[config.mk]
export PLATFORM = asap7
export DESIGN_NAME = fwd_hazard_unit
export DESIGN_NICKNAME = d
export VERILOG_FILES = /design/src/rtl/fwd_hazard_unit.sv
export SDC_FILE = /design/constraint.sdc
export NUM_CORES = 1
export LEC_CHECK = 0
export BUFFER_PORTS_ARGS = -buffer_cell BUFx4_ASAP7_75t_R
export CAP_MARGIN = 20
export CORE_ASPECT_RATIO = 0.8
export CORE_MARGIN = 1.2
export CORE_UTILIZATION = 50
export CORNER = BC
export DETAILED_ROUTE_END_ITERATION = 6
export PLACE_DENSITY = 0.79
export SETUP_SLACK_MARGIN = 50.0
export SYNTH_ARGS = -nofsm -noshare
export SYNTH_HDL_FRONTEND = slang
export SYNTH_SLANG_ARGS = --single-unit
[constraint.sdc]
# times in ps, capacitances in fF
create_clock -name clk_i -period 320 [get_ports clk_i]
set_input_delay 48 -clock clk_i [delete_from_list [all_inputs] [get_ports clk_i]]
set_output_delay 48 -clock clk_i [all_outputs]
set_load 2 [all_outputs]
[src/rtl/fwd_hazard_unit.sv]
// Operand forwarding, load-use detection and a per-register scoreboard for
// variable-latency writers; stall_o freezes PC/IF-ID and bubbles EX.
module fwd_hazard_unit #(
    parameter int REG_AW = 5,
    parameter int NSRC   = 2,
    parameter int NFWD   = 2,
    parameter int SELW   = $clog2(NFWD + 1)
) (
    input  logic                     clk_i,
    input  logic                     rst_i,
    input  logic [NFWD-1:0]          fwd_we_i,
    input  logic [NFWD*REG_AW-1:0]   fwd_rd_i,
    input  logic [NSRC*REG_AW-1:0]   ex_rs_i,
    output logic [NSRC*SELW-1:0]     fwd_sel_o,
    input  logic [NSRC*REG_AW-1:0]   id_rs_i,
    input  logic [NSRC-1:0]          id_rs_use_i,
    input  logic                     id_we_i,
    input  logic [REG_AW-1:0]        id_rd_i,
    input  logic                     ex_memread_i,
    input  logic [REG_AW-1:0]        ex_rd_i,
    input  logic                     lu_issue_i,
    input  logic [REG_AW-1:0]        lu_rd_i,
    input  logic                     lu_done_i,
    input  logic [REG_AW-1:0]        lu_done_rd_i,
    output logic                     stall_o,
    output logic [(2**REG_AW)-1:0]   busy_o,
    output logic [31:0]              stall_cnt_o
);

    localparam int NREG = 2 ** REG_AW;

    logic [NREG-1:0] busy_q, busy_d;
    logic [31:0]     stall_cnt_q, stall_cnt_d;
    logic            stall;

    // Walk stages from farthest to nearest so the nearest match is written last.
    always_comb begin
        fwd_sel_o = '0;
        for (int j = 0; j < NSRC; j++) begin
            for (int k = NFWD - 1; k >= 0; k--) begin
                if (fwd_we_i[k]
                    && fwd_rd_i[k*REG_AW +: REG_AW] == ex_rs_i[j*REG_AW +: REG_AW]
                    && fwd_rd_i[k*REG_AW +: REG_AW] != '0) begin
                    fwd_sel_o[j*SELW +: SELW] = SELW'(k + 1);
                end
            end
        end
    end

    always_comb begin
        stall = 1'b0;
        for (int j = 0; j < NSRC; j++) begin
            if (id_rs_use_i[j]) begin
                if (ex_memread_i && ex_rd_i != '0
                    && id_rs_i[j*REG_AW +: REG_AW] == ex_rd_i) begin
                    stall = 1'b1;
                end
                if (busy_q[id_rs_i[j*REG_AW +: REG_AW]]) begin
                    stall = 1'b1;
                end
            end
        end
        if (id_we_i && busy_q[id_rd_i]) begin
            stall = 1'b1;
        end
    end

    // Clear before set so an issue and completion on one register leaves it busy.
    always_comb begin
        busy_d = busy_q;
        if (lu_done_i) begin
            busy_d[lu_done_rd_i] = 1'b0;
        end
        if (lu_issue_i && lu_rd_i != '0) begin
            busy_d[lu_rd_i] = 1'b1;
        end
        busy_d[0] = 1'b0;
    end

    always_comb begin
        stall_cnt_d = stall_cnt_q;
        if (stall && stall_cnt_q != 32'hFFFF_FFFF) begin
            stall_cnt_d = stall_cnt_q + 32'd1;
        end
    end

    always_ff @(posedge clk_i or negedge rst_i) begin
        if (!rst_i) begin
            busy_q      <= '0;
            stall_cnt_q <= '0;
        end else begin
            busy_q      <= busy_d;
            stall_cnt_q <= stall_cnt_d;
        end
    end

    assign stall_o     = stall;
    assign busy_o      = busy_q;
    assign stall_cnt_o = stall_cnt_q;

endmodule

[asap7_excerpts/config.mk]
# Some lines of asap7/config.mk
# The design's config.mk overrides what is set with ?=.
export DONT_USE_CELLS          = *x1p*_ASAP7* *xp*_ASAP7*
export DONT_USE_CELLS          += SDF* ICG*
export PLACE_DENSITY ?= 0.60
export MIN_ROUTING_LAYER       ?= M2
export MIN_CLK_ROUTING_LAYER   ?= M4
export MAX_ROUTING_LAYER       ?= M7
[asap7_excerpts/tech.lef]
# Some lines of asap7/lef/asap7_tech_1x_201209.lef
LAYER M1
  TYPE ROUTING ;
  DIRECTION VERTICAL ;
  PITCH 0.036 ;
  WIDTH 0.018 ;
END M1
LAYER M2
  TYPE ROUTING ;
  DIRECTION HORIZONTAL ;
  WIDTH 0.018 ;
  PITCH 0.045 0.036 ;
END M2
LAYER M3
  TYPE ROUTING ;
  DIRECTION VERTICAL ;
  PITCH 0.036 ;
  WIDTH 0.018 ;
END M3
LAYER M4
  TYPE ROUTING ;
  DIRECTION HORIZONTAL ;
  PITCH 0.048 ;
  WIDTH 0.024 ;
END M4
LAYER M5
  TYPE ROUTING ;
  DIRECTION VERTICAL ;
  PITCH 0.048 ;
  WIDTH 0.024 ;
END M5
LAYER M6
  TYPE ROUTING ;
  DIRECTION HORIZONTAL ;
  PITCH 0.064 ;
  WIDTH 0.032 ;
END M6
LAYER M7
  TYPE ROUTING ;
  DIRECTION VERTICAL ;
  PITCH 0.064 ;
  WIDTH 0.032 ;
  TYPE ROUTING ;
  DIRECTION VERTICAL ;
END M7
# Some lines of asap7/lef/asap7sc7p5t_28_R_1x_220121a.lef
SITE asap7sc7p5t
  CLASS CORE ;
  SIZE 0.054 BY 0.270 ;
END asap7sc7p5t
[asap7_excerpts/setRC.tcl]
# Some lines of asap7/setRC.tcl
# kohm/um and fF/um, for estimates until the routed wires are extracted.
set_layer_rc -layer M2 -resistance 4.62311E-02 -capacitance 1.84542E-01
set_layer_rc -layer M3 -resistance 3.63251E-02 -capacitance 1.53955E-01
set_layer_rc -layer M4 -resistance 2.03083E-02 -capacitance 1.89434E-01
set_layer_rc -layer M5 -resistance 1.93005E-02 -capacitance 1.71593E-01
set_layer_rc -layer M6 -resistance 1.18619E-02 -capacitance 1.76146E-01
set_layer_rc -layer M7 -resistance 1.25311E-02 -capacitance 1.47030E-01
set_wire_rc -signal -resistance 3.23151E-02 -capacitance 1.73323E-01
set_wire_rc -clock -resistance 5.13971E-02 -capacitance 1.44549E-01
[asap7_excerpts/cells.lib]
/* Excerpt of the cell library that the flow read, with its values unchanged. Cells: for some kinds
   of gate, the type with the most total area after synthesis of run 1. It also covers part of the
   worst setup path after synthesis of run 1. Some of that path's arcs have their delay table, in
   full. Where several tables fit an arc's edges, the slowest sets its delay; tables that set no
   delay on this path are left out. Units and nominal conditions, the same in each file, are given
   once. Everything else is left out. */
/* asap7/lib/NLDM/asap7sc7p5t_AO_RVT_FF_nldm_211120.lib.gz */
library (asap7sc7p5t_AO_RVT_FF_nldm_211120) {
  delay_model : table_lookup;
  capacitive_load_unit (1,ff);
  leakage_power_unit : "1pW";
  time_unit : "1ps";
  voltage_unit : "1V";
  input_threshold_pct_fall : 50;
  input_threshold_pct_rise : 50;
  nom_temperature : 0;
  nom_voltage : 0.77;
  output_threshold_pct_fall : 50;
  output_threshold_pct_rise : 50;
  slew_lower_threshold_pct_fall : 10;
  slew_lower_threshold_pct_rise : 10;
  slew_upper_threshold_pct_fall : 90;
  slew_upper_threshold_pct_rise : 90;
  operating_conditions (PVT_0P77V_0C) {
    process : 1;
    temperature : 0;
    voltage : 0.77;
  }
  cell (AO21x1_ASAP7_75t_R) {
    area : 0.08748;
    leakage_power () {
      value : 82.0151;
    }
    pin (Y) {
      direction : output;
      function : "(A1 * A2) + (B)";
    }
    pin (A1) {
      direction : input;
      capacitance : 0.620008;
    }
    pin (A2) {
      direction : input;
      capacitance : 0.634173;
    }
    pin (B) {
      direction : input;
      capacitance : 0.634463;
    }
  }
}
/* asap7/lib/NLDM/asap7sc7p5t_INVBUF_RVT_FF_nldm_220122.lib.gz */
library (asap7sc7p5t_INVBUF_RVT_FF_nldm_211120) {
  cell (INVx1_ASAP7_75t_R) {
    area : 0.04374;
    leakage_power () {
      value : 32.6162;
    }
    pin (Y) {
      direction : output;
      function : "!A";
    }
    pin (A) {
      direction : input;
      capacitance : 0.683716;
    }
  }
}
/* asap7/lib/NLDM/asap7sc7p5t_OA_RVT_FF_nldm_211120.lib.gz */
library (asap7sc7p5t_OA_RVT_FF_nldm_211120) {
  lu_table_template (delay_template_7x7_x1) {
    variable_1 : input_net_transition;
    variable_2 : total_output_net_capacitance;
  }
  cell (OA211x2_ASAP7_75t_R) {
    area : 0.11664;
    leakage_power () {
      value : 109.87;
    }
    pin (Y) {
      direction : output;
      function : "(A1 * B * C) + (A2 * B * C)";
    }
    pin (A1) {
      direction : input;
      capacitance : 0.541166;
    }
    pin (A2) {
      direction : input;
      capacitance : 0.570419;
    }
    pin (B) {
      direction : input;
      capacitance : 0.437017;
    }
    pin (C) {
      direction : input;
      capacitance : 0.447261;
    }
  }
  cell (OA21x2_ASAP7_75t_R) {
    area : 0.10206;
    pin (Y) {
      direction : output;
      function : "(A1 * B) + (A2 * B)";
      timing () {
        related_pin : "B";
        timing_sense : positive_unate;
        timing_type : combinational;
        when : "(A1 * !A2)";
        cell_fall (delay_template_7x7_x1) {
          index_1 ("5, 10, 20, 40, 80, 160, 320");
          index_2 ("1.44, 2.88, 5.76, 11.52, 23.04, 46.08, 92.16");
          values ( \
            "12.4676, 14.6307, 18.3546, 25.2463, 38.6877, 65.4517, 118.922", \
            "14.1212, 16.2854, 20.017, 26.9148, 40.3613, 67.126, 120.6", \
            "17.225, 19.4093, 23.1649, 30.0666, 43.5334, 70.2897, 123.764", \
            "21.69, 24.0173, 27.8848, 34.8689, 48.3291, 75.099, 128.561", \
            "27.9384, 30.4455, 34.4915, 41.5522, 55.0825, 81.8697, 135.299", \
            "36.5596, 39.3269, 43.6932, 50.9602, 64.507, 91.2314, 144.748", \
            "48.8549, 52.0634, 56.8968, 64.5998, 78.3291, 105.145, 158.617" \
          );
        }
      }
    }
    pin (A1) {
      direction : input;
      capacitance : 0.618357;
    }
    pin (A2) {
      direction : input;
      capacitance : 0.64849;
    }
    pin (B) {
      direction : input;
      capacitance : 0.636321;
    }
  }
}
/* asap7/lib/NLDM/asap7sc7p5t_SIMPLE_RVT_FF_nldm_211120.lib.gz */
library (asap7sc7p5t_SIMPLE_RVT_FF_nldm_250407) {
  lu_table_template (delay_template_7x7) {
    variable_1 : input_net_transition;
    variable_2 : total_output_net_capacitance;
  }
  cell (AND3x1_ASAP7_75t_R) {
    area : 0.08748;
    pin (Y) {
      direction : output;
      function : "(A * B * C)";
      timing () {
        related_pin : "C";
        timing_sense : positive_unate;
        timing_type : combinational;
        cell_fall (delay_template_7x7) {
          index_1 ("5, 10, 20, 40, 80, 160, 320");
          index_2 ("0.72, 1.44, 2.88, 5.76, 11.52, 23.04, 46.08");
          values ( \
            "11.4215, 13.3751, 16.9057, 23.6723, 37.0274, 63.6743, 116.904", \
            "13.1027, 15.0537, 18.5917, 25.3606, 38.7264, 65.3638, 118.613", \
            "15.9746, 17.9579, 21.5274, 28.2997, 41.6746, 68.3109, 121.508", \
            "20.0091, 22.0642, 25.6933, 32.5355, 45.9396, 72.5796, 125.792", \
            "25.5281, 27.711, 31.4229, 38.2771, 51.6962, 78.3985, 131.616", \
            "33.1798, 35.5966, 39.5165, 46.4319, 59.8208, 86.5019, 139.816", \
            "44.1841, 46.9954, 51.2825, 58.402, 71.8316, 98.5371, 151.861" \
          );
        }
      }
    }
    pin (A) {
      direction : input;
      capacitance : 0.653322;
    }
    pin (B) {
      direction : input;
      capacitance : 0.612447;
    }
    pin (C) {
      direction : input;
      capacitance : 0.645417;
    }
  }
  cell (OR4x1_ASAP7_75t_R) {
    area : 0.10206;
    pin (Y) {
      direction : output;
      function : "(A) + (B) + (C) + (D)";
      timing () {
        related_pin : "D";
        timing_sense : positive_unate;
        timing_type : combinational;
        cell_fall (delay_template_7x7) {
          index_1 ("5, 10, 20, 40, 80, 160, 320");
          index_2 ("0.72, 1.44, 2.88, 5.76, 11.52, 23.04, 46.08");
          values ( \
            "25.4774, 28.3551, 33.0621, 40.9857, 55.1036, 82.0395, 135.341", \
            "26.2724, 29.148, 33.85, 41.7729, 55.8902, 82.8226, 136.125", \
            "27.7786, 30.6621, 35.3639, 43.2724, 57.4055, 84.3501, 137.654", \
            "30.1552, 33.0999, 37.8695, 45.8455, 59.9948, 86.9274, 140.229", \
            "33.5614, 36.5843, 41.473, 49.6212, 63.9987, 91.0379, 144.367", \
            "39.403, 42.5948, 47.7187, 56.1561, 70.6351, 97.8213, 151.307", \
            "50.4451, 53.9127, 59.4377, 68.282, 83.3181, 110.779, 164.325" \
          );
        }
      }
    }
    pin (A) {
      direction : input;
      capacitance : 0.65693;
    }
    pin (B) {
      direction : input;
      capacitance : 0.613645;
    }
    pin (C) {
      direction : input;
      capacitance : 0.612334;
    }
    pin (D) {
      direction : input;
      capacitance : 0.630443;
    }
  }
  cell (XNOR2x2_ASAP7_75t_R) {
    area : 0.16038;
    cell_leakage_power : 154.365;
    leakage_power () {
      value : 154.365;
    }
    pin (Y) {
      direction : output;
      function : "(A * B) + (!A * !B)";
    }
    pin (A) {
      direction : input;
      capacitance : 1.08224;
    }
    pin (B) {
      direction : input;
      capacitance : 1.01434;
    }
  }
}
/* asap7/lib/NLDM/asap7sc7p5t_SEQ_RVT_FF_nldm_220123.lib */
library (asap7sc7p5t_SEQ_RVT_FF_nldm_220123) {
  cell (DFFASRHQNx1_ASAP7_75t_R) {
    area : 0.37908;
    leakage_power () {
      value : 190.671;
    }
    pin (QN) {
      direction : output;
      function : "IQN";
    }
    pin (CLK) {
      direction : input;
      capacitance : 0.503152;
    }
    pin (D) {
      direction : input;
      capacitance : 0.623429;
    }
    pin (RESETN) {
      direction : input;
      capacitance : 0.802909;
    }
    pin (SETN) {
      direction : input;
      capacitance : 1.16446;
    }
    ff (IQN,IQNN) {
      clear : "!SETN";
      clocked_on : "CLK";
      next_state : "!D";
      preset : "!RESETN";
    }
  }
}
### Word level (Yosys, flattened, before mapping)

Index checks and enable logic that the tools add are counted.

| cells by class | value |
|---|---|
| add/subtract/negate cells | 1 |
| multiply operators | 0 |
| divide/modulo/power cells | 0 |
| magnitude comparators | 7 |
| equality and inequality tests | 7 |
| shift operators | 0 |
| muxes and demuxes | 23 |
| bitwise gates (word level) | 3 |
| reductions and logical operators | 20 |

Operator list:

| kind | count |
|---|---|
| $mux W32 | 2 |
| $add A32 B1 Y32 const B | 1 |
| $and A32 B32 Y32 | 1 |
| $ne A32 B32 Y1 const B | 1 |
| $not A32 Y32 | 1 |
| $or A32 B32 Y32 | 1 |
| $eq A5 B5 Y1 | 6 |
| $lt A5 B6 Y1 const B | 5 |
| $reduce_bool A5 Y1 | 4 |
| $logic_and A1 B1 Y1 | 16 |
| $bmux W1 S5 | 3 |
| $mux W1 | 12 |
| $demux W1 S5 | 2 |
| $ge A5 B1 Y1 const B | 2 |
| $mux W2 | 4 |

| storage, ports and cells | value |
|---|---|
| flip-flop bits (word level) | 63 |
| bits in latches | 0 |
| RAM bits | 0 |
| bits in read-only memories | 0 |
| input bits | 60 |
| output and inout bits | 69 |
| word-level logic and storage cells | 63 |
| memories | 0 |

### Longest topological paths before layout

Gate-level depths: netlist of run 1.

| depth | value |
|---|---|
| depth in word-level cells | 11 |
| gate-level depth with buffers | 13 |
| gate-level depth less buffers | 9 |

### Worst setup path before layout of run 1

OpenSTA, ideal clock, no wires.

| timing | value |
|---|---|
| path kind | register -> register |
| start | register stall_cnt_q[11], in the netlist stall_cnt_o[11] |
| end | register stall_cnt_q[28], in the netlist stall_cnt_o[28] |
| setup time | 14.7 ps |
| data arrival time | 314.1 ps |
| data required time | 305.3 ps |
| path slack | -8.8 ps |
| cell stages (with the launch flop) | 11 |
| buffers on the path | 1 |
| clock period less this slack | 328.8 ps |
| cells stage by stage | DFFASRHQNx1 -> OR5x1 -> OR4x1 -> OR5x1 -> OR3x1 -> OR4x1 -> OR5x1 -> OA21x2 -> BUFx3 -> AND3x1 -> XNOR2x2 |

| between the ends | value |
|---|---|
| longest elaborated chain between the ends | 2 |
| elaborated cells on any way between the ends | 3 |
| classes of those cells | add/sub: 1; eq/ne: 1; reduce/logical: 1 |

RTL lines:

| what | line | text |
|---|---|---|
| start: declaration | 33 | `logic [31:0] stall_cnt_q, stall_cnt_d;` |
| start signal: assignment | 93 | `stall_cnt_q <= stall_cnt_d;` |
| branches (longest 2 deep; another with $add A32 B1 Y32) | - |  |

Several ways; the timed one is not identified.
A chain may end at the register's enable or synchronous reset.

### Final worst setup path of run 1

| timing | value |
|---|---|
| start | register stall_cnt_q[11], in the netlist stall_cnt_o[11] |
| end | register stall_cnt_q[10], in the netlist stall_cnt_o[10] |

| between the ends | value |
|---|---|
| longest elaborated chain between the ends | 2 |

RTL lines:

| what | line | text |
|---|---|---|
| $ne A32 B32 Y1 | 82 | `if (stall && stall_cnt_q != 32'hFFFF_FFFF) begin` |
| $logic_and A1 B1 Y1 | 82 |  |

No other way between the ends.

### Use of the excerpt's cells after synthesis of run 1

Instances and area:

| cell | count | area of all instances (µm²) |
|---|---|---|
| DFFASRHQNx1 | 63 | 23.882 |
| XNOR2x2 | 46 | 7.377 |
| INVx1 | 96 | 4.199 |
| OA211x2 | 35 | 4.082 |
| AO21x1 | 43 | 3.762 |
| AND3x1 | 36 | 3.149 |
| OR4x1 | 12 | 1.225 |
| OA21x2 | 11 | 1.123 |
| types not in the excerpt (22) | 211 | 21.054 |
| all cells | 553 | 69.853 |

### Slew, load and delay along the worst setup path after synthesis of run 1

OpenSTA, ideal clock, no wires.

| start of the path | value |
|---|---|
| path kind | register -> register |
| launch clock arrival | 0.0 ps |

Arcs:

| cell | pins | transitions | slew at the input (ps) | load (fF) | cell delay (ps) | arrival at the output (ps) |
|---|---|---|---|---|---|---|
| DFFASRHQNx1 | CLK -> QN | rise -> fall | 0.0 | 3.50 | 47.3 | 47.3 |
| OR5x1 | B -> Y | fall -> fall | 29.8 | 1.31 | 35.3 | 82.6 |
| OR4x1 | D -> Y | fall -> fall | 14.9 | 1.14 | 28.7 | 111.2 |
| OR5x1 | E -> Y | fall -> fall | 12.2 | 1.74 | 36.9 | 148.1 |
| OR3x1 | A -> Y | fall -> fall | 16.9 | 1.96 | 25.3 | 173.4 |
| OR4x1 | D -> Y | fall -> fall | 14.9 | 2.97 | 34.8 | 208.3 |
| OR5x1 | E -> Y | fall -> fall | 21.4 | 0.63 | 33.6 | 241.8 |
| OA21x2 | B -> Y | fall -> fall | 11.2 | 2.02 | 15.4 | 257.2 |
| BUFx3 | A -> Y | fall -> fall | 9.6 | 6.21 | 18.4 | 275.6 |
| AND3x1 | C -> Y | fall -> fall | 13.5 | 2.01 | 17.5 | 293.0 |
| XNOR2x2 | B -> Y | fall -> rise | 12.4 | 0.62 | 21.1 | 314.1 |

| at the end point | value |
|---|---|
| data arrival time | 314.1 ps |
| data required time | 305.3 ps |
| path slack | -8.8 ps |

==> results of run 1 <==
==> cell usage in the layout, fill, tap and decap left out, types with 8 or more instances in the layout <==
master / count
OA211x2_ASAP7_75t_R: 35
OA21x2_ASAP7_75t_R: 11
BUFx3_ASAP7_75t_R: 35
OR5x1_ASAP7_75t_R: 8
AND3x1_ASAP7_75t_R: 33
INVx1_ASAP7_75t_R: 94
BUFx4_ASAP7_75t_R: 135
AND2x2_ASAP7_75t_R: 15
AO21x1_ASAP7_75t_R: 43
OAI21x1_ASAP7_75t_R: 26
DFFASRHQNx1_ASAP7_75t_R: 63
TIEHIx1_ASAP7_75t_R: 63
OR3x1_ASAP7_75t_R: 26
AND4x1_ASAP7_75t_R: 12
NAND2x1_ASAP7_75t_R: 41
AOI21x1_ASAP7_75t_R: 15
XNOR2x2_ASAP7_75t_R: 46
NOR2x1_ASAP7_75t_R: 18
OR4x1_ASAP7_75t_R: 12
==> critical path, delay by kind of cell, from the launching register on <==
family,cells,cell delay (ps)
AOI/OAI and AO/OA,1,24
xor gates and xnor gates,1,20
buffers and inverters,1,19
DFF,1,44
and+or+nand+nor,7,193
==> final timing paths <==
path / startpoint / to / slack, ps / cells past startpoint
max in group asynchronous: rst_i / stall_cnt_o[8] / 265 / 1
setup reg to reg: stall_cnt_o[11] / stall_cnt_o[10] / 6 / 10
hold / removal: rst_i / stall_cnt_o[26] / 14 / 1
setup / recovery: stall_cnt_o[11] / stall_cnt_o[10] / 6 / 10
min in group clk_i: lu_rd_i[1] / busy_o[31] / 32 / 3
hold reg to reg: stall_cnt_o[7] / stall_cnt_o[7] / 41 / 1
==> logic make-up (layout without fill, tap and decap cells) <==
group                  count (synthesis)  count (layout)
AO/OA/AOI/OAI                        137             137
XOR/XNOR                              52              52
buffers and inverters                120             280
flip-flops                            63              63
other                                  2              64
AND/OR/NAND/NOR                      179             179
==> sequential cells by signal, summed over array words and instances (netlist names) <==
register / count
stall_cnt_o: 32
busy_o: 31
==> metal layers <==
| metal | global-route usage, % | wire (um) | vias up |
|---|---|---|---|
| M7 | 0 | 0 | - |
| M6 | 0 | 0 | 0 |
| M5 | 2.91 | 64 | 0 |
| M4 | 4.38 | 245 | 76 |
| M3 | 22.1 | 865 | 489 |
| M2 | 24.3 | 636 | 3212 |
| M1 | - | - | 2240 |
==> repair_timing <==
item,4_1_cts,5_1_grt
gates resized for setup,4,1
cloned,1,0
pin swaps,14,5
setup endpoints to repair,31,32
setup buffers,20,2
==> power breakdown <==
part | internal [mW] | switching (mW) | total [mW]
sequential | 0.387 | 0.0887 | 0.475
combinational | 0.408 | 0.322 | 0.730
clock | 0.143 | 0.114 | 0.257
==> final cells by class <==
cell class	count	area, um^2	area share (%)
clock inverter	3	0.262	0.285
sequential	63	23.9	25.9
tap	76	2.22	2.41
clock buffer	13	1.74	1.88
inverter	96	4.23	4.59
multi-input combinational	368	40.2	43.6
timing repair buffer	168	16.8	18.3
tie	64	2.80	3.04
==> through the flow <==
step | utilization (%) | total power, mW | cell area [um^2] | hold WS, ps
3_3_place_gp | 65.3 | 1.17 | 87.9 | 41.9
5_1_grt | 68.4 | 1.51 | 92.1 | 15.2
4_1_cts | 68.3 | 1.46 | 91.9 | 19.8
3_5_place_dp | 65.3 | 1.17 | 87.9 | 41.6
2_1_floorplan | - | 0.912 | 73.3 | 31.1
6_report | 68.4 | 1.46 | 92.1 | 14.2
==> results, run 1 <==
- The run finished with clean final reports.
- STA classifies the critical path endpoint as a flip-flop.
- By area the synthesized netlist is led by DFFASRHQNx1_ASAP7_75t_R 34%, XNOR2x2_ASAP7_75t_R 11%, INVx1_ASAP7_75t_R 6.0%.
- The count of placed standard cells in the final layout, fillers left out is ~850.
- Each instance of the synthesized netlist takes up on average approximately 0.13 um^2.
- Of the total synthesized cell area, the portion taken by AND, OR, NAND and NOR gates is 23.5%.
- Along the worst path, the maximum fanout reaches 8.
- The critical path goes through OR5x1, OR4x1, OR5x1, OR3x1, OR4x1, OR5x1, OA21x2, BUFx6f, AND3x4, XNOR2x2.
- The class of the most critical setup path is flip-flop to flip-flop.
- For this block, the initial DRC count from the detailed router was ~190.
- The count of vias placed by the detailed router is between 6,000 and 7,000.
- The peak clock frequency supported by timing is 3180 MHz.
- Of the total synthesized cell area, the portion taken by full adders, half adders and majority gates is 0%.
- The first global-routing pass estimated ~2.9 mm of wire.
- The clock latency on the worst-skew pair is about 46 ps.
- After synthesis the cells add up to between 60 and 70 um^2.
- From left edge to right edge, the die measures around 16 um.
- VDD sags by at most around 5.4 mV.
- The count of pins over their slew limit is 0.
- The clock transition at the registers of the reported paths is between 15 and 20 ps.
- On the critical path, the stage with the largest delay is an instance of DFFASRHQNx1_ASAP7_75t_R.
- The static leakage is 57.1 nW.
- Counting tap cells, the placed design contains a total of 812 instances.
- The actual transition at the worst max-transition pin is between 100 and 150 ps.
- Across the run, the number of max-cap violations was 0.
- The relative area change from synthesis to final layout is 31.9%.
- By area, the combinational part of the netlist is dominated by simple AND/OR/NAND/NOR gates.
- Once detailed placement completed, the half-perimeter wirelength came to ~1.4 mm.
- The remaining global-route overflow is 0.
- The hold-fix buffer count after cts is 0.
- The die extent in y is roughly 13 um.
- STA classifies the critical path startpoint as a flip-flop.
- The share of synthesized area occupied by flip-flops and latches is 34.2%.
- For the final database, setup skew stands at ~2.4 ps.
- The total of buffers placed on input and output ports is around 130.
- The congestion estimate from routability-driven global placement came to 0.590.
- The number of different library cells in the post-synthesis netlist is 30.
- The longest individual stage delay on the worst path is 44 ps.
- The final layout contains 830 nets.
- The number of top-level pins is approximately 130.
- The wire length reported by the detailed router is 1.81 mm.
- The iteration count of the initial detailed-routing pass is 4.
- Counting flops and latches in the post-synthesis netlist gives 63.
- The synthesized design spends more area on one cell type than any other, namely DFFASRHQNx1_ASAP7_75t_R.
- Clock tree synthesis found a total of 63 sinks.
- Counting the buffers created by CTS gives 9.
- The worst hold path belongs to the class input port to async pin.
- For this run, design rule violations remaining after detail routing come to 0.
- STA puts the critical path data required time at 355 ps.
- The filler cells instantiated in the layout total around 700.
- The remaining number of nets flagged by the antenna check after routing is 0.
- The final total negative setup slack is 0 ps.
- Among all cell types in the netlist, the one instantiated most often is INVx1_ASAP7_75t_R.
- Setup violations remaining at the end of the flow were counted as 0.
- In the synthesized netlist, the cells that appear most often are 96 x INVx1_ASAP7_75t_R, 63 x DFFASRHQNx1_ASAP7_75t_R, 46 x XNOR2x2_ASAP7_75t_R.
- The H-tree was split into 3 levels.
- The number of global-route vias before repair is roughly 5,700.
- Counting stages on the worst path, the most repeated cell is OR5x1_ASAP7_75t_R.
- The clock tree root driver cell is BUFx4_ASAP7_75t_R.
- TritonCTS built the clock tree.
- The area of the core region is about 130 um^2.
- The initial cell density of the core is 51.9%.
- The synthesized-area fraction occupied by ao, oa, aoi and oai cells is about a fifth.
- The power density over the cells is approximately 16,000 nW/um^2.
- The synthesized instance count is approximately 550.
- Setup repair after global routing could not meet its margin everywhere.
- The number of antenna cells inserted is 0.
- The final routed wire length divided by cell count is 2.13 um.
- The full die area is between 200 and 250 um^2.
- The worst setup timing slack at the placement stage is between 2 and 3 ps.
- The worst slew margin relative to its limit is a little under three fifths.
- The global router's overall resource usage is between 10% and 20%.
- The worst path meets setup with between 5 and 6 ps of slack.
- The final count of hold timing violations is 0.
- The post-route fraction of the period consumed by the critical path is between 90% and 100%.
- After synthesis, the share of flip-flops with an asynchronous set or reset is 100%.
- The worst path arrival time is about 350 ps.
- The ratio of routed vias to standard cells is 7.07.
- The number of warnings reported in the yosys synthesis log is 1.
- The shortest period the worst path allows is approximately 310 ps.
- In this run the biggest area consumer among cell types represents approximately 34% of the synthesized area.
- The xor/xnor cell area share of the yosys netlist is approximately an eighth.
- No sink is reached through more buffers than the 2 on the longest clock path.
- The post-route netlist has around two fifths of its cells at a drive strength greater than 1.
- Row generation in the floorplan step produced 38 rows.
- Entering global routing, the biggest net connects between 60 and 70 pins.
- Among all flip-flop cells after synthesis, the most frequent one is DFFASRHQNx1_ASAP7_75t_R.
No activity file was read; power rests on OpenSTA's default activity.
==> run 2, diff against run 1 <==
--- a/config.mk
+++ b/config.mk
@@ -7,9 +7,11 @@
 export LEC_CHECK = 0
 export BUFFER_PORTS_ARGS = -buffer_cell BUFx4_ASAP7_75t_R
 export CAP_MARGIN = 20
+export CELL_PAD_IN_SITES_DETAIL_PLACEMENT = 1
+export CELL_PAD_IN_SITES_GLOBAL_PLACEMENT = 1
 export CORE_ASPECT_RATIO = 0.8
 export CORE_MARGIN = 1.2
-export CORE_UTILIZATION = 50
+export CORE_UTILIZATION = 39
 export CORNER = BC
 export DETAILED_ROUTE_END_ITERATION = 6
 export PLACE_DENSITY = 0.79
==> constraint.sdc (replaced) <==
# times in ps, capacitances in fF
create_clock -name clk_i -period 320 [get_ports clk_i]
set_input_delay 64 -clock clk_i [delete_from_list [all_inputs] [get_ports clk_i]]
set_output_delay 64 -clock clk_i [all_outputs]
set_load 2 [all_outputs]
==> results, run 2 (synthesis gave the netlist of run 1 again) <==
- The worst setup slack after layout is -9.68 ps (-15.3 ps).
- The final instance area was 94.6 um^2 (+2.7%).
- The die extent in y is 14.4 um (+11%).
- The peak clock frequency supported by timing is 3030 MHz (-4.6%).
- The M3 layer wire length in the routed design is 1.01 mm (+17%).
- The wire length reported by the detailed router was 2.04 mm (+12%).
- The count of placed standard cells in the final layout, fillers left out is 876 (+2.9%).
- The count of vias placed by the detailed router is 6,133 (+1.9%).
- The count of unresolved DRC violations after routing is 0 (unchanged).
- The endpoint class of the critical path is an output pin.
- The number of setup violations in the final report was 3 (+3).
- The total of buffers placed on input and output ports is 127 (unchanged).
- The setup path with the least slack is of type flip-flop to output pin.
- The floorplan row count is 43 (+13%).
- The power density over the cells is 15,300 nW/um^2 (-3.6%).
- The number of buffers on the longest clock path is 2 (unchanged).
- The worst path required time was 256 ps (-99 ps).
- The TritonCTS clock tree is done.
- Setup repair after global routing could not meet its margin everywhere.
- The largest clock skew in the final design is 4.48 ps (+2.10 ps).
- The worst path arrival time is 266 ps (-83 ps).
- The library cells used most frequently in the layout, excluding fill and tap cells, are 135 x BUFx4_ASAP7_75t_R, 94 x INVx1_ASAP7_75t_R, 63 x DFFASRHQNx1_ASAP7_75t_R, 63 x TIEHIx1_ASAP7_75t_R, 46 x XNOR2x2_ASAP7_75t_R.
- The remaining global-route overflow is 0 (unchanged).
- The longest individual stage delay on the worst path is 53 ps (+9 ps).
- The pin count of the biggest net entering global routing is 64 (unchanged).
- The ratio of routed vias to standard cells was 7.00 (-0.98%).
- The last weighted congestion value of the routability-driven placer is 0.577 (-2.2%).
- The sequential cell fraction of total power is 33.1% (+0.6 points).
- The worst slew margin relative to its limit is 47.3% (-9.3 points).
- The number of max-cap violations is 0 (unchanged).
- The number of levels the H-tree was split into came to 3 (unchanged).
- The flip-flop count of the largest register, all copies and words added came to 32 (unchanged).
- The type of element launching the critical path is a flip-flop.
- The global router's overall resource usage is 9.78% (-1.2 points).
- The largest fanout on the critical path is 3 (-5).
- The portion of total power attributed to the clock network is 15.0% (-2.6 points).
- The violation count after the first detailed-routing iteration was 94 (-50%).
- The final reports fail on setup timing.
- The number of nets in the layout is 846 (+1.9%).
- The detailed-routed wire length on M4 is 192 um (-22%).
- The clock tree root driver cell is BUFx4_ASAP7_75t_R.
- Compared with the post-synthesis result, the final layout area differs by 35.4%.
- The total clock sinks is 63 (unchanged).
- The hold-fix buffer count after cts is 0 (unchanged).
- The signal on the critical path passes through BUFx3, NAND2x1, OA211x2, OA21x2, OR4x1, AND3x1, AO221x1, NOR2x1, INVx1, BUFx4f.
- The clock transition at the registers of the reported paths was 18 ps (+2 ps).
- The initial cell density of the core is 40.4% (-12 points).
- The number of global-route vias before repair is 5,985 (+4.8%).
- The number of placed cells counting well taps is 837 (+3.1%).
- The worst hold margin is 26.4 ps (+12.2 ps).
- The switching share of power was 37.3% (+1.4 points).
- On the critical path, the stage with the largest delay is an instance of DFFASRHQNx1_ASAP7_75t_R.
- The worst setup timing slack at the placement stage was -8.23 ps (-11.0 ps).
- The count of pins over their slew limit is 0 (unchanged).
- The ratio of cells with drive above 1 in the final layout is 40.5% (+1.4 points).
- The HPWL reported at the end of detailed placement is 1.64 mm (+14%).
- The actual transition at the worst max-transition pin is 169 ps (+29.7 ps).
- The power share of the combinational group is 51.9% (+2.0 points).
- The post-detailed-placement cell area is 89.9 um^2 (+2.3%).
- The post-route M2 wirelength is 766 um (+20%).
- The iteration count of the initial detailed-routing pass is 3 (-1).
- The number of top-level pins is 129 (unchanged).
- The run finished, with violations left.
- The final count of hold timing violations is 0 (unchanged).
- The clock latency on the worst-skew pair is 48 ps (about the same).
- The die width is 17.4 um (+11%).
- The global-route wire length before repair came to 3.15 mm (+10%).
- The post-route fraction of the period consumed by the critical path is 103% (+4.8 points).
- The full die area was 249 um^2 (+23%).
- The number of antenna cells inserted came to 0 (unchanged).
- The number of buffers created by CTS is 9 (unchanged).
- The maximum vdd drop came to 6.65 mV (+22%).
- The area of the core region is 173 um^2 (+29%).
- The final routed wire length divided by cell count is 2.32 um (+9.2%).
- The static leakage was 58.9 nW (+3.2%).
- The shortest period the worst path allows is 330 ps (+15.3 ps).
- The remaining number of nets flagged by the antenna check after routing is 0 (unchanged).
- The library cell used most frequently in the layout, excluding fill and tap cells, is BUFx4_ASAP7_75t_R.
- The class of the tightest hold or removal check is input port to async pin.
- The net switching power figure was 0.540 mW (+2.9%).
- The cell-internal power came to 0.908 mW (-3.1%).
==> run 2: changes by cell type in the layout (fill, tap and decap cells not counted), sizes merged <==
| cell | previous run | this run |
|---|---|---|
| BUF | 181 | 195 |
| INV | 99 | 100 |
==> run 2: power groups by stage <==
| stage | Clock [mW] | Sequential [mW] | Combinational, mW |
|---|---|---|---|
| finish | 0.217 | 0.479 | 0.751 |
| CTS | 0.219 | 0.478 | 0.744 |
| floorplan | 0 | 0.476 | 0.436 |
| global placement | 0 | 0.489 | 0.691 |
| global route | 0.226 | 0.484 | 0.784 |
| detailed placement | 0 | 0.491 | 0.700 |
==> run 2: through the flow <==
stage / power [mW] / utilization [%] / setup TNS [ps]
3_3_place_gp: 1.18 / 51.9 / -11.0
3_5_place_dp: 1.19 / 51.9 / -74.8
5_1_grt: 1.49 / 54.7 / -71.1
2_1_floorplan: 0.913 / - / 0
6_report: 1.45 / 54.7 / -11.6
4_1_cts: 1.44 / 54.4 / -8.07
==> run 2: layout make-up <==
type                            instances  area (um^2)
Tap cell                               86         2.51
Tie cell                               64         2.80
Sequential cell                        63         23.9
Fill cell                            1277         78.4
Clock buffer                           11         1.27
Inverter                               96         4.23
Multi-Input combinational cell        368         40.9
Timing Repair Buffer                  184         18.7
Clock inverter                          4        0.350
==> run 2: layer usage <==
metal | global-route usage, % | share of wire [%] | vias to the layer above
M1 | - | - | 2272
M2 | 21.6 | 38 | 3394
M3 | 20.3 | 50 | 393
M4 | 3.07 | 9.4 | 74
M5 | 2.49 | 3.2 | 0
M6 | 0 | 0 | 0
M7 | 0 | 0 | -
==> run 2: path summary, 6_finish.rpt <==
check,start,to,slack [ps],depth (start not counted)
max reg2reg,stall_cnt_o[14],stall_cnt_o[18],-1,10
min in group clk_i,stall_cnt_o[7],stall_cnt_o[7],42,1
max in group asynchronous,rst_i,stall_cnt_o[26],245,1
max,busy_o[3],stall_o,-10,10
min reg2reg,stall_cnt_o[7],stall_cnt_o[7],42,1
min,rst_i,busy_o[31],26,1
==> run 2: repair_timing <==
| item | 4_1_cts | 5_1_grt |
|---|---|---|
| gates cloned | 1 | 0 |
| setup endpoints to repair | 32 | 33 |
| setup buffers | 17 | 6 |
| resized for setup | 15 | 0 |
| pin swaps | 14 | 4 |
==> run 2: critical path, delay by kind of cell, from the launching register on <==
kind            cells  cell delay (ps)
flops               1               53
buf+inv             3               41
simple gates        4               53
compound gates      3               69
==> run 3, diff against run 2 <==
--- a/config.mk
+++ b/config.mk
@@ -5,13 +5,14 @@
 export SDC_FILE = /design/constraint.sdc
 export NUM_CORES = 1
 export LEC_CHECK = 0
+export ABC_AREA = 1
 export BUFFER_PORTS_ARGS = -buffer_cell BUFx4_ASAP7_75t_R
 export CAP_MARGIN = 20
 export CELL_PAD_IN_SITES_DETAIL_PLACEMENT = 1
 export CELL_PAD_IN_SITES_GLOBAL_PLACEMENT = 1
 export CORE_ASPECT_RATIO = 0.8
 export CORE_MARGIN = 1.2
-export CORE_UTILIZATION = 39
+export CORE_UTILIZATION = 40
 export CORNER = BC
 export DETAILED_ROUTE_END_ITERATION = 6
 export PLACE_DENSITY = 0.79
==> results, run 3 <==
- The M2 track demand over resource in global routing was 23.1% (+1.5 points).
- The xor/xnor cell area share of the yosys netlist is 9.91% (-2.2 points).
- Yosys instantiated no cell more often than NAND2x1_ASAP7_75t_R.
- The maximum vdd drop is 3.26 mV (-51%).
- The critical register-to-register path endpoint is stall_cnt_o[9].
- The sequential cell fraction of total power is 26.8% (-6.3 points).
- The switching share of power was 41.6% (+4.3 points).
- The clock tree root driver cell is BUFx4_ASAP7_75t_R.
- The number of different library cells in the post-synthesis netlist is 36 (+20%).
- The fraction of registers with async set/reset is 100% (unchanged).
- The HPWL reported at the end of detailed placement is 1.90 mm (+16%).
- Walking the worst path, the cells encountered are BUFx3, NOR2x1, AO21x1, AOI21x1, AOI21x1, INVx1, AOI21x1, OAI21x1, NAND2x1, BUFx4f.
- The peak clock frequency supported by timing came to 3350 MHz (+10%).
- The number of global-route vias before repair was 6,956 (+16%).
- The longest individual stage delay on the worst path was 59 ps (+6 ps).
- The portion of total power attributed to the clock network is 19.2% (+4.2 points).
- The endpoint class of the critical path is an output pin.
- The last weighted congestion value of the routability-driven placer came to 0.574 (-0.57%).
- The full die area is 310 um^2 (+24%).
- The largest clock skew in the final design is 2.92 ps (-1.55 ps).
- The wire length reported by the detailed router is 2.41 mm (+18%).
- The M3 usage in global routing came to 17.5% (-2.8 points).
- The worst path arrival time is 234 ps (-31 ps).
- The number of synthesized register bits is 63 (unchanged).
- For this design, the slowest cell found on the critical path is DFFASRHQNx1_ASAP7_75t_R.
- The shortest period the worst path allows is 298 ps (-31.3 ps).
- By area the synthesized netlist is led by DFFASRHQNx1_ASAP7_75t_R 26%, NAND2x1_ASAP7_75t_R 13%, OAI21x1_ASAP7_75t_R 11%.
- The number of setup violations in the final report came to 0 (-3).
- The flow ran to the end, and the final reports show no timing, DRC or antenna violations.
- The total clock sinks was 63 (unchanged).
- The clock transition at the registers of the reported paths is 18 ps (about the same).
- The initial cell density of the core is 41.3% (+0.94 points).
- The floorplan row count was 49 (+14%).
- The leading register cell type out of synthesis is DFFASRHQNx1_ASAP7_75t_R.
- The share of the synthesized area in the top cell type is 25.9% (-8.3 points).
- The violation count after the first detailed-routing iteration is 91 (-3.2%).
- The static leakage is 65.7 nW (+12%).
- The post-route fraction of the period consumed by the critical path is 93.2% (-9.8 points).
- The number of buffers on the longest clock path is 2 (unchanged).
- The ratio of routed vias to standard cells was 6.70 (-4.3%).
- The cell-internal power is 0.802 mW (-12%).
- The final count of hold timing violations came to 0 (unchanged).
- The cell area after synthesis is 92.4 um^2 (+32%).
- The number of max-cap violations was 0 (unchanged).
- TritonCTS built the clock tree.
- The count of pins over their slew limit is 0 (unchanged).
- The cell with the most instances on the worst path is AOI21x1_ASAP7_75t_R.
- The post-synthesis simple-gate area fraction is 29.2% (+5.6 points).
- The hold-fix buffer count after cts came to 0 (unchanged).
- The logic depth of the worst register-to-register path is 11 (+1).
- The actual transition at the worst max-transition pin came to 137 ps (-31.6 ps).
- The remaining global-route overflow was 0 (unchanged).
- The worst path required time was 256 ps (about the same).
- The pin count of the biggest net entering global routing was 64 (unchanged).
- The die width was 19.4 um (+12%).
- The global-route wire length before repair is 3.74 mm (+19%).
- The worst setup path is of the flip-flop to output pin kind.
- The number of antenna cells inserted is 0 (unchanged).
- The combinational family with the most area after synthesis is simple AND/OR/NAND/NOR gates.
- Sorting the synthesized cells by how often they occur yields 136 x NAND2x1_ASAP7_75t_R, 106 x INVx1_ASAP7_75t_R, 90 x OAI21x1_ASAP7_75t_R.
- The M4 usage was 2.16% (-0.91 points).
- The detailed-routed wire length on M4 came to 220 um (+15%).
- The worst setup slack after layout is 21.6 ps (+31.3 ps).
- The slack of the worst reg-to-reg path is 61 ps (+63 ps).
- The min-delay analysis places its worst path in the category input port to async pin.
- The area of the core region is 224 um^2 (+29%).
- The iteration count of the initial detailed-routing pass is 4 (+1).
- Setup repair after global routing could not meet its margin everywhere.
- The power share of the combinational group is 54.0% (+2.1 points).
- The M3 layer wire length in the routed design is 1.10 mm (+8.8%).
- The count of unresolved DRC violations after routing is 0 (unchanged).
- The share of synthesized area occupied by flip-flops and latches was 25.9% (-8.3 points).
- The biggest area contributor in the post-synthesis netlist is DFFASRHQNx1_ASAP7_75t_R.
- The net switching power figure is 0.571 mW (+5.8%).
- The adder and majority cell fraction of the synthesized area is 0% (unchanged).
- The largest fanout on the critical path was 4 (+1).
- The total of buffers placed on input and output ports is 127 (unchanged).
- The final routed wire length divided by cell count is 2.18 um (-6.3%).
- The busiest layer in global routing is M2.
- The number of buffers created by CTS is 9 (unchanged).
- The global router's overall resource usage is 9.42% (-0.36 points).
- The synthesized-area fraction occupied by ao, oa, aoi and oai cells came to 24.6% (+3.5 points).
- The clock latency on the worst-skew pair is 48 ps (about the same).
- The count of vias placed by the detailed router is 7,419 (+21%).
- The flip-flop count of the largest register, all copies and words added was 32 (unchanged).
- The count of fill cells added during filler insertion is 1,655 (+30%).
- The power density over the cells came to 11,900 nW/um^2 (-22%).
- The remaining number of nets flagged by the antenna check after routing came to 0 (unchanged).
- The mean cell area of the mapped netlist is 0.119 um^2 (-5.9%).
- The top cell types in the final layout, fill and taps aside, are 135 x NAND2x1_ASAP7_75t_R, 135 x BUFx4_ASAP7_75t_R, 100 x INVx1_ASAP7_75t_R.
- The post-route M2 wirelength came to 968 um (+26%).
- The launch point of the worst reg-to-reg path is stall_cnt_o[0].
- The die extent in y is 16.0 um (+11%).
- The number of warnings reported in the yosys synthesis log is 1 (unchanged).
- The number of levels the H-tree was split into is 3 (unchanged).
- The type of element launching the critical path is a flip-flop.
- The worst slew margin relative to its limit came to 57.2% (+9.9 points).
- The worst setup timing slack at the placement stage is 16.4 ps (+24.6 ps).
- The number of nets in the layout is 1,064 (+26%).
- The synthesized instance count is 777 (+41%).
- The relative area change from synthesis to final layout is 24.8%.
- The number of top-level pins is 129 (unchanged).
- The ratio of cells with drive above 1 in the final layout is 32.3% (-8.2 points).
- The final total negative setup slack is 0 ps (+11.6 ps).
## run 3: changes by cell type after synthesis, sizes merged, moves of 31 or more
cell / before / now
NAND2: 41 / 145
INV: 96 / 127
AOI21: 15 / 57
OA211: 35 / 0
OAI21: 26 / 90
NOR2: 18 / 73
XOR2: 0 / 35
## run 3: repair_timing
action,in CTS,in global routing
gates resized for setup,7,3
setup endpoints to repair,1,20
setup buffers,32,12
pin swaps,5,7
## run 3: how the worst max path moves through the flow
stage	from	end	slack (ps)
finish	busy_o[18]	stall_o	22
global route	busy_o[21]	stall_o	12
CTS	busy_o[18]	stall_o	19
detailed placement	id_rs_i[0]	stall_o	16
global placement	id_rs_i[0]	stall_o	17
floorplan	id_rs_i[7]	stall_o	56
## run 3: through the flow
step	std cells	hold slack (ps)	power (mW)	util (%)	cell area, um^2
floorplan	839	43.9	0.842	-	95.1
global placement	1047	47.4	1.03	48.7	109
detailed placement	1047	46.9	1.04	48.7	109
CTS	1095	33.6	1.36	51.0	114
global route	1107	25.7	1.42	51.5	115
finish	1107	28.6	1.37	51.5	115
## run 3: final cells by class
| class | instances | area (um^2) | area share, % |
|---|---|---|---|
| clock buffer | 13 | 1.74 | 1.51 |
| tie | 64 | 2.80 | 2.43 |
| tap | 98 | 2.86 | 2.48 |
| clock inverter | 3 | 0.262 | 0.228 |
| multi-input combinational | 553 | 59.0 | 51.2 |
| timing repair buffer | 186 | 18.7 | 16.2 |
| inverter | 127 | 6.05 | 5.25 |
| sequential | 63 | 23.9 | 20.7 |
## run 3: cells by family (layout without fill, tap and decap cells)
kind of cell,after synthesis,in the layout
AOI/OAI and AO/OA,208,208
xor gates and xnor gates,57,57
buffers and inverters,159,329
DFF,63,63
other,2,64
and+or+nand+nor,288,288
## run 3: per-layer routing
layer  vias to the layer above  part of all wire, %
M4                         108                  9.1
M5                           0                  5.0
M2                        4038                   40
M7                           -                    0
M3                         431                   46
M1                        2842                    -
M6                           0                    0
## run 3: power by group through the flow
stage          Combinational (mW)  Clock, mW  Sequential [mW]
6_report                    0.741      0.263            0.368
5_1_grt                     0.775      0.275            0.371
4_1_cts                     0.724      0.265            0.369
3_5_place_dp                0.638          0            0.400
3_3_place_gp                0.633          0            0.400
2_1_floorplan               0.468          0            0.373
## run 3: critical path: cells and delay by family (launching register included)
| kind | cells | cell delay, ps |
|---|---|---|
| AND/OR/NAND/NOR | 2 | 18 |
| flip-flops | 1 | 59 |
| AO/OA/AOI/OAI | 5 | 62 |
| buffers and inverters | 3 | 46 |
